`src/rtl/regbank16_we_mux_pkg.sv`:
```
// Shared constants for the 16-entry register bank with PC shadow in entry 15.
package regbank16_we_mux_pkg;

    localparam int unsigned DEFAULT_DATA_W = 32;
    localparam int unsigned REG_COUNT      = 16;
    localparam int unsigned ADDR_W         = 4;
    localparam int unsigned PC_REG         = 15;
    localparam int unsigned GROUP_COUNT    = 4;
    localparam int unsigned GROUP_SIZE     = 4;

endpackage

```
`src/rtl/regbank16_we_mux_mux4.sv`:
```
// DATA_W-wide 4:1 multiplexer; sel 00/01/10/11 picks d0/d1/d2/d3.
module regbank16_we_mux_mux4 #(
    parameter int unsigned W = 32
) (
    input  logic [W-1:0] d0,
    input  logic [W-1:0] d1,
    input  logic [W-1:0] d2,
    input  logic [W-1:0] d3,
    input  logic [1:0]   sel,
    output logic [W-1:0] y_c
);

    always_comb begin
        y_c = d0;
        case (sel)
            2'b00:   y_c = d0;
            2'b01:   y_c = d1;
            2'b10:   y_c = d2;
            default: y_c = d3;
        endcase
    end

endmodule

```
`src/rtl/regbank16_we_mux.sv`:
```
// 16x DATA_W register bank: one write port, two combinational read ports,
// entry 15 reloaded from r15_in every cycle and never written via the write port.
module regbank16_we_mux
    import regbank16_we_mux_pkg::*;
#(
    parameter int unsigned DATA_W = DEFAULT_DATA_W
) (
    input  logic              clk,
    input  logic              reset,
    input  logic              we3,
    input  logic [ADDR_W-1:0] a1,
    input  logic [ADDR_W-1:0] a2,
    input  logic [ADDR_W-1:0] a3,
    input  logic [DATA_W-1:0] wd3,
    input  logic [DATA_W-1:0] r15_in,
    output logic [DATA_W-1:0] rd1,
    output logic [DATA_W-1:0] rd2
);

    logic [DATA_W-1:0]    regs [REG_COUNT];
    logic [DATA_W-1:0]    din  [REG_COUNT];
    logic [REG_COUNT-1:0] en;

    // Write decode; entry 15 always loads r15_in, so a3=15 writes are dropped.
    always_comb begin
        en = '0;
        for (int unsigned i = 0; i < REG_COUNT; i++) begin
            din[i] = wd3;
        end
        for (int unsigned i = 0; i < PC_REG; i++) begin
            en[i] = we3 && (a3 == ADDR_W'(i));
        end
        en[PC_REG]  = 1'b1;
        din[PC_REG] = r15_in;
    end

    // Enable-gated storage; reset wins over any load.
    always_ff @(posedge clk) begin
        if (reset) begin
            for (int unsigned i = 0; i < REG_COUNT; i++) begin
                regs[i] <= '0;
            end
        end else begin
            for (int unsigned i = 0; i < REG_COUNT; i++) begin
                if (en[i]) begin
                    regs[i] <= din[i];
                end
            end
        end
    end

    logic [DATA_W-1:0] grp1 [GROUP_COUNT];
    logic [DATA_W-1:0] grp2 [GROUP_COUNT];

    // First level: select within each group of four using addr[1:0].
    for (genvar g = 0; g < GROUP_COUNT; g++) begin : g_level1
        regbank16_we_mux_mux4 #(.W(DATA_W)) u_mux_p1 (
            .d0  (regs[g*GROUP_SIZE + 0]),
            .d1  (regs[g*GROUP_SIZE + 1]),
            .d2  (regs[g*GROUP_SIZE + 2]),
            .d3  (regs[g*GROUP_SIZE + 3]),
            .sel (a1[1:0]),
            .y_c (grp1[g])
        );
        regbank16_we_mux_mux4 #(.W(DATA_W)) u_mux_p2 (
            .d0  (regs[g*GROUP_SIZE + 0]),
            .d1  (regs[g*GROUP_SIZE + 1]),
            .d2  (regs[g*GROUP_SIZE + 2]),
            .d3  (regs[g*GROUP_SIZE + 3]),
            .sel (a2[1:0]),
            .y_c (grp2[g])
        );
    end

    // Second level: select the group using addr[3:2].
    regbank16_we_mux_mux4 #(.W(DATA_W)) u_mux_top_p1 (
        .d0  (grp1[0]),
        .d1  (grp1[1]),
        .d2  (grp1[2]),
        .d3  (grp1[3]),
        .sel (a1[3:2]),
        .y_c (rd1)
    );

    regbank16_we_mux_mux4 #(.W(DATA_W)) u_mux_top_p2 (
        .d0  (grp2[0]),
        .d1  (grp2[1]),
        .d2  (grp2[2]),
        .d3  (grp2[3]),
        .sel (a2[3:2]),
        .y_c (rd2)
    );

endmodule

```
`config.mk`:
```
export PLATFORM = ihp-sg13g2
export DESIGN_NAME = regbank16_we_mux
export DESIGN_NICKNAME = d
export VERILOG_FILES = /design/src/rtl/regbank16_we_mux_pkg.sv /design/src/rtl/regbank16_we_mux_mux4.sv /design/src/rtl/regbank16_we_mux.sv
export SDC_FILE = /design/constraint.sdc
export NUM_CORES = 1
export LEC_CHECK = 0
export BUFFER_PORTS_ARGS = -buffer_cell sg13g2_buf_2
export CORE_AREA = 30 30 344 347
export CTS_BUF_LIST = sg13g2_buf_2
export DETAILED_ROUTE_END_ITERATION = 12
export DIE_AREA = 0 0 374 377
export PLACE_DENSITY_LB_ADDON = 0.3
export SETUP_SLACK_MARGIN = 0.2
export SYNTH_ARGS = -nofsm -noshare
export SYNTH_HDL_FRONTEND = slang
export SYNTH_HIERARCHICAL = 1
export SYNTH_SLANG_ARGS = --single-unit
```
`constraint.sdc`:
```
create_clock -name clk -period 0.9 [get_ports clk]
set_input_delay 0.09 -clock clk [delete_from_list [all_inputs] [get_ports clk]]
set_output_delay 0.09 -clock clk [all_outputs]
set_load 0.01 [all_outputs]
```
==> impl_metrics.csv, run 1 <==
group,metric,value,unit
outcome,status,"complete, but fails checks",
outcome,violations,"negative hold slack, max-fanout violations, negative setup slack",
yosys,yosysTopAreaCellShare,44.9,%
yosys,yosysTopAreaCell,"dfrbpq_1",
sta,rsz0062_at_grt,"yes",
placement,place.gp.congestion,0.553,
floorplan,die_area,141000,um2
floorplan,fp.dieH,377,um
yosys,synthSimpleGateAreaFrac,9.26,%
critical_path,end_kind,"output pin",
global_route,grt_first_pass_wirelength,180,mm
floorplan,io_pins,143,
clock_tree,clk_latency,0.68,ns
global_route,grt_pass1_vias,22153,
critical_path,critPathLaunchType,"flop",
clock_tree,cts_tree,"done",
yosys,synth_compound_area_share,0,%
placement,portBuffers,142,
sta,max_slew.worst_pin.slew,0.349,ns
floorplan,start_util,56.8,%
pwr,power_density,684,nW/um2
layout,antennaDiodeCount,0,
layout,fillerInstances,4084,
detailed_routing,drc,0,
worst_hold_path,hold_depth,5,
critical_path,path_class,"flop to output pin",
sta,relSlewSlack,86.1,%
pwr,p_clk_share,22.2,%
global_route,overflow,0,
worst_hold_path,hp-class,"input port to flop",
yosys,yosys_warnings,13,
layout,reg.largest.list,"regs: 512 flops",
global_route,metal4_usage,0.314,%
floorplan,row_count,83,
layout,final_area,68100,um2
yosys,synth.cell_area,55800,um2
global_route,grt_usage,11.2,%
pwr,p_sw_share,17.9,%
yosys,synth_area_leaders,"dfrbpq_1, mux4_1, mux2_1, nor2b_1, buf_16",
yosys,ys_seq_elements,512,
sta,min_period_over_period,178,%
layout,synthToLayoutAreaGrowth,22.1,%
detailed_routing,drt-total-wl,123,mm
flow_run,maxCapViolations,0,
detailed_routing,avgRoutedWirePerCell,36.4,um
layout,fin_nets,3401,
layout,drive_gt1_share,23.3,%
floorplan,taps,0,
clock_tree,clk_pin_slew,0.06,ns
clock_tree,cts_root_buffer,"buf_2",
pwr,pwr-share-seq,67.0,%
detailed_routing,ant_nets,0,
detailed_routing,drtIter0Drc,1105,
global_route,grt_max_degree,17,
pwr,p_int,38300,uW
layout,largest_reg_flops,512,
sta,skew,0,ns
sta,max_freq,624,MHz
sta,slew_viol_final,0,
clock_tree,clockBufferDepth,4,
sta,setup_violations,144,
layout,layout_commonest_cell,"nor2b_1",
sta,period_needed,1.60,ns
pwr,p_sw,8350,uW
global_route,top_usage_layer,"Metal2",
global_route,grt_use_metal3,18.2,%
yosys,synth_cell_types,18,
clock_tree,cts_buffers,174,
yosys,synth.area.mux_share,37.5,%
critical_path,crit_fanout,2,
floorplan,fp.dieW,374,um
critical_path,crit_arrival,1.51,ns
critical_path,r2r_cells,4,
detailed_routing,vias,20663,
sta,fin_ws,-0.701,ns
clock_tree,htreeDepth,5,
pwr,p_total,46600,uW
pwr,ir_drop,0.00875,V
clock_tree,clock_sinks,512,
detailed_routing,drt_first_pass_iters,5,
placement,post_dp_cell_area,63000,um2
yosys,ys_seq_area_share,44.9,%
pwr,comb_power_share,10.7,%
global_route,antenna_found_initial,1,
placement,place_hpwl,91.8,mm
sta,timing.hold.ws,-0.0253,ns
layout,largest_register,"regs",
detailed_routing,via_per_inst,6.10,
sta,drv_fanout,1,
yosys,synth-xor-area-share,0,%
floorplan,core-area,98300,um2
sta,hold_viol,8,
layout,final_cell_mix,"nor2b_1, tiehi, mux2_1",
global_route,metal2_usage,27.1,%
placement,dp_slack,-0.539,ns
yosys,avgSynthCellArea,26.0,um2
yosys,synth_comb_area_leader,"multiplexers",
pwr,total_leakage_power,2.44,uW
yosys,synthCells,2150,
critical_path,crit_required,0.81,ns
[path summary, 6_finish.rpt]
path                  end  slack (ns)         start
max               rd1[17]       -0.70  regs[1][241]
min           regs[1][41]       -0.03         reset
max reg2reg  regs[0][184]        0.24  regs[0][184]
min reg2reg  regs[1][162]        0.40  regs[1][162]
[power by group through the flow]
stage / Clock [uW] / Sequential, uW / Combinational, uW
floorplan: 0 / 31600 / 3490
global placement: 0 / 31700 / 4420
detailed placement: 0 / 31700 / 4490
CTS: 10200 / 31200 / 4870
global route: 11400 / 31200 / 5260
finish: 10400 / 31200 / 5010
[stage by stage]
step	std cells	TNS [ns]	util, %
after floorplan	2661	0	-
after global placement	2965	-104.92	64.0
after detailed placement	2971	-136.54	64.1
after CTS	3350	-44.69	68.6
after global routing	3385	-53.41	69.3
final	3385	-44.19	69.3
[final cells by class]
| type | instances | area (um2) | share of cell area [%] |
|---|---|---|---|
| Clock buffer | 177 | 1610 | 2.36 |
| Timing Repair Buffer | 755 | 10900 | 16.1 |
| Tie cell | 512 | 3720 | 5.46 |
| Sequential cell | 512 | 25400 | 37.3 |
| Inverter | 1 | 5.44 | 0.00799 |
| Multi-Input combinational cell | 1366 | 26100 | 38.3 |
| Clock inverter | 62 | 363 | 0.533 |
[critical path: stages (launching register included)]
cell,delay [ns]
dfrbpq_2,0.20
mux4_1,0.20
mux4_1,0.28
buf_8,0.12
[logic make-up (layout without fill, tap and decap cells)]
kind of cell / after synthesis / in the layout
other: 1 / 512
DFF: 512 / 512
muxes: 800 / 800
and+or+nand+nor: 566 / 566
buffers and inverters: 271 / 995
[Yosys cell counts, drive strengths merged]
| library cell | instances |
|---|---|
| mux2 | 480 |
| nand3 | 9 |
| nor2 | 2 |
| and2 | 1 |
| nand4 | 3 |
| buf | 270 |
| tiehi | 1 |
| dfrbpq | 512 |
| and4 | 2 |
| and3 | 1 |
| inv | 1 |
| nor2b | 548 |
| mux4 | 320 |
[layer usage]
layer	routed length, um	vias to the layer above	share of wire [%]
Metal4	3210	9	2.6
Metal1	-	10430	-
Metal2	65400	9805	53
Metal3	54300	419	44
Metal5	137	-	0.11
[repair_timing]
item	4_1_cts	5_1_grt
hold endpoints to repair	512	374
resized for setup	116	86
pin swaps	0	2
endpoints found under the setup margin	64	181
setup buffers	9	16
gates cloned	0	0
hold buffers	131	21
(Power assumes the default switching activity.)
==> inputs of run 2 (changes only) <==
Settings changed: CORE_AREA 30 30 344 347 to 30 30 463 466, DIE_AREA 0 0 374 377 to 0 0 493 496.
==> impl_metrics.csv, run 2 (synthesized netlist as in run 1, its figures left out) <==
group,metric,value,unit
outcome,status,"complete, but fails checks",
outcome,violations,"max-fanout violations, negative setup slack",
placement,place.gp.congestion,0.514,
layout,regArea,25400,um2
sta,rsz0062_at_grt,"yes",
layout,largest_register,"regs",
layout,synthToLayoutAreaGrowth,23.1,%
detailed_routing,vias,19689,
sta,min_period_over_period,183,%
layout,largest_reg_flops,512,
floorplan,die_area,245000,um2
floorplan,start_util,29.7,%
detailed_routing,routedLengthmetal2,67.5,mm
clock_tree,cts_root_buffer,"buf_2",
clock_tree,clock_sinks,512,
critical_path,cp_slowest_cell,"mux4_1",
placement,portBuffers,142,
worst_hold_path,hp-class,"input port to flop",
floorplan,fp.dieW,493,um
detailed_routing,drt-total-wl,129,mm
sta,relSlewSlack,84.8,%
floorplan,row_count,115,
sta,timing.hold.ws,0.120,ns
global_route,grt_usage,6.73,%
critical_path,crit_required,0.81,ns
sta,max_slew.worst_pin.slew,0.380,ns
sta,drv_fanout,1,
clock_tree,clockBufferDepth,4,
global_route,overflow,0,
critical_path,crit_arrival,1.56,ns
layout,layout_commonest_cell,"nor2b_1",
detailed_routing,avgRoutedWirePerCell,37.8,um
floorplan,fp.dieH,496,um
placement,place_hpwl,96.3,mm
pwr,total_leakage_power,7.92,uW
sta,max_freq,606,MHz
clock_tree,cts_buffers,179,
layout,antennaDiodeCount,0,
layout,multi_input_area,26100,um2
sta,setup_violations,66,
critical_path,max_stage_delay,0.26,ns
detailed_routing,ant_nets,0,
critical_path,ff2ff_setup_slack,0.29,ns
layout,reg.largest.list,"regs: 512 flops",
placement,post_dp_cell_area,63600,um2
layout,fin_nets,3430,
pwr,power_density,683,nW/um2
critical_path,end_kind,"output pin",
critical_path,critPathLaunchType,"flop",
floorplan,core-area,188000,um2
global_route,grt_first_pass_wirelength,183,mm
clock_tree,clk_latency,0.72,ns
sta,hold_viol,0,
floorplan,io_pins,143,
detailed_routing,metal3WireLength,59.7,mm
detailed_routing,drtIter0Drc,739,
detailed_routing,via_per_inst,5.79,
detailed_routing,drt_first_pass_iters,5,
global_route,antenna_found_initial,2,
global_route,grt_max_degree,17,
sta,fin_ws,-0.749,ns
sta,skew,0,ns
critical_path,path_class,"flop to output pin",
clock_tree,cts_tree,"done",
flow_run,maxCapViolations,0,
critical_path,cp_cell_sequence,"mux4_1 > mux4_1 > buf_8 > buf_8",
clock_tree,htreeDepth,5,
critical_path,crit_fanout,3,
layout,final_cell_mix,"nor2b_1, tiehi, mux2_1",
detailed_routing,dr.max_layer_used,"Metal5",
layout,fillerInstances,11504,
clock_tree,clk_pin_slew,0.05,ns
detailed_routing,routed-wl-metal4,1.46,mm
sta,period_needed,1.65,ns
detailed_routing,drc,0,
sta,slew_viol_final,0,
layout,drive_gt1_share,23.6,%
floorplan,taps,0,
global_route,grt_pass1_vias,21687,
pwr,ir_drop,0.0108,V
layout,final_area,68700,um2
## run 2: final timing paths
kind,start,depth (start not counted),endpoint
min,wd3[14],5,regs[1][78]
min reg2reg,regs[1][8],2,regs[1][8]
max,regs[0][160],4,rd2[0]
max reg2reg,regs[0][129],3,regs[0][129]
## run 2: critical path, delay by kind of cell (launching register included)
family | cells | cell delay, ns
buffers and inverters | 2 | 0.18
multiplexers | 2 | 0.46
flip-flops | 1 | 0.20
## run 2: area by class of cell
cell class,count,share of cell area (%)
timing repair buffer,779,16.9
sequential,512,36.9
clock inverter,51,0.431
clock buffer,181,2.39
tie,512,5.41
inverter,1,0.00792
multi-input combinational,1366,37.9
## run 2: routing by layer
metal   track usage (%)  up-vias
Metal1                -    10478
Metal2             15.8     9038
Metal3             11.4      171
Metal4           0.0529        2
Metal5                0        -
## run 2: per-stage QoR
step	power (uW)	std cells	setup TNS (ns)	utilization (%)	setup WS [ns]
after global routing	48500	3402	-55.71	36.5	-0.957
after CTS	46900	3375	-48.24	36.3	-0.846
final	46900	3402	-42.49	36.5	-0.749
after floorplan	35100	2661	0	-	0.0228
after detailed placement	36300	2994	-101.97	33.8	-0.419
after global placement	36300	2992	-99.82	33.8	-0.434
## run 2: power by group
part           internal, uW  switching, uW  total (uW)
clock                  4160           6400       10600
sequential            31100            170       31200
combinational          3210           1940        5150
## run 2: timing repair
action / CTS / global route
hold buffers: 139 / 21
setup buffers: 10 / 7
gates resized for setup: 120 / 50
pin swaps: 0 / 2
setup endpoints to repair: 64 / 136
hold endpoints to repair: 512 / 399
==> inputs of run 3 (changes only) <==
Settings changed: CORE_AREA 30 30 463 466 to 30 30 353 356, DIE_AREA 0 0 493 496 to 0 0 383 386.
Clock period 0.9 ns to 2.1 ns, I/O delays scaled along.
==> impl_metrics.csv, run 3 (synthesized netlist as in run 1, its figures left out) <==
group,metric,value,unit
outcome,status,"complete, but fails checks",
outcome,violations,"max-fanout violations",
global_route,grt_usage,10.2,%
worst_hold_path,hp-class,"input port to flop",
detailed_routing,drt-total-wl,118,mm
sta,drv_fanout,1,
sta,hold_viol,0,
layout,largest_register,"regs",
sta,period_needed,1.76,ns
critical_path,reg2reg_to,"regs[0][47]",
layout,synthToLayoutAreaGrowth,13.2,%
placement,portBuffers,142,
pwr,ir_drop,0.00533,V
layout,fin_nets,3242,
layout,layout_commonest_cell,"nor2b_1",
layout,largest_reg_flops,512,
floorplan,row_count,86,
detailed_routing,drc,0,
critical_path,max_stage_delay,0.29,ns
floorplan,die_area,148000,um2
global_route,grt_max_degree,17,
critical_path,ff2ff_setup_slack,1.15,ns
critical_path,r2r_cells,3,
critical_path,end_kind,"output pin",
detailed_routing,vias,19834,
critical_path,critPathLaunchType,"flop",
critical_path,crit_fanout,3,
global_route,grt_first_pass_wirelength,171,mm
layout,fillerInstances,5094,
critical_path,crit_arrival,1.55,ns
critical_path,crit_required,1.89,ns
critical_path,path_class,"flop to output pin",
critical_path,reg2reg_from,"regs[0][47]",
sta,relSlewSlack,76.9,%
layout,final_cell_mix,"nor2b_1, tiehi, mux2_1",
floorplan,fp.dieW,383,um
placement,place_hpwl,88.8,mm
global_route,overflow,0,
detailed_routing,via_per_inst,6.17,
detailed_routing,ant_nets,0,
layout,reg.largest.list,"regs: 512 flops",
clock_tree,cts_buffers,176,
sta,slew_viol_final,0,
clock_tree,cts_root_buffer,"buf_2",
detailed_routing,drt_first_pass_iters,5,
clock_tree,htreeDepth,5,
floorplan,core-area,105000,um2
global_route,grt_pass1_vias,21010,
sta,rsz0062_at_grt,"yes",
layout,drive_gt1_share,15.1,%
pwr,power_density,310,nW/um2
critical_path,cp_cell_sequence,"mux4_1 > mux4_1 > buf_2",
clock_tree,clockBufferDepth,4,
layout,antennaDiodeCount,0,
sta,skew,0,ns
flow_run,maxCapViolations,0,
pwr,total_leakage_power,2.99,uW
clock_tree,clk_pin_slew,0.05,ns
floorplan,io_pins,143,
placement,place.gp.congestion,0.537,
sta,timing.hold.ws,0.119,ns
clock_tree,clock_sinks,512,
worst_hold_path,hold_start,"wd3[22]",
clock_tree,clk_latency,0.70,ns
sta,min_period_over_period,84.0,%
floorplan,fp.dieH,386,um
detailed_routing,drtIter0Drc,877,
sta,max_freq,567,MHz
floorplan,taps,0,
sta,setup_violations,0,
detailed_routing,avgRoutedWirePerCell,36.6,um
clock_tree,cts_tree,"done",
worst_hold_path,hold_depth,3,
sta,setup_tns,0,ns
global_route,antenna_found_initial,2,
floorplan,start_util,53.2,%
critical_path,cp_common_cell,"mux4_1",
critical_path,cp_slowest_cell,"mux4_1",
sta,max_slew.worst_pin.slew,0.579,ns
worst_hold_path,worstHoldEndpoint,"regs[0][182]",
## run 3: cell types whose count changed in the layout (fill, tap and decap cells not counted), sizes merged
cell / delta
dlygate4sd3: -31
buf: -158
inv: +2
## run 3: worst max-delay path: cells and delay by family, from the launching register on
family / cells / cell delay, ns
multiplexers: 2 / 0.51
flip-flops: 1 / 0.20
buffers and inverters: 1 / 0.13
## run 3: how the worst max path moves through the flow
stage | slack [ns] | endpoint | startpoint | cells after the start
floorplan | 1.07 | regs[1][165] | we3 | 6
global placement | 0.40 | rd2[22] | a2[1] | 5
detailed placement | 0.36 | rd2[22] | a2[1] | 5
CTS | 0.28 | rd2[8] | regs[1][232] | 3
global route | 0.16 | rd2[25] | regs[1][185] | 3
finish | 0.34 | rd1[25] | regs[1][185] | 3
## run 3: per-stage QoR
step / setup WS [ns] / area, um2 / power, uW / utilization (%) / cells
floorplan: 1.07 / 59500 / 15000 / - / 2661
global placement: 0.397 / 59100 / 15200 / 56.3 / 2855
detailed placement: 0.365 / 59100 / 15300 / 56.3 / 2855
CTS: 0.275 / 62500 / 19500 / 59.6 / 3178
global route: 0.160 / 63200 / 20200 / 60.3 / 3215
finish: 0.336 / 63200 / 19600 / 60.3 / 3215
## run 3: repair_timing
item                                    CTS  global route
endpoints found under the setup margin    0            23
resized for setup                         0            50
setup buffers                             0             2
hold buffers                             93            35
endpoints found under the hold margin   512            59
## run 3: report_power, final
group	switching (uW)	internal, uW
Combinational	765	1100
Sequential	73.4	13300
Clock	2620	1750
## run 3: final cells by class
cell class                 count  area [um2]  area share (%)
sequential                   512       25200            39.8
multi-input combinational   1366       26100            41.2
timing repair buffer         594        6320            10.0
clock buffer                 177        1610            2.54
tie                          512        3720            5.88
clock inverter                53         308           0.488
inverter                       1        5.44         0.00861
## run 3: per-layer routing
| layer | GRT usage, % | routed length, um |
|---|---|---|
| Metal4 | 0.185 | 2360 |
| Metal2 | 24.9 | 63200 |
| Metal5 | 0 | 38 |
| Metal3 | 16.4 | 52200 |
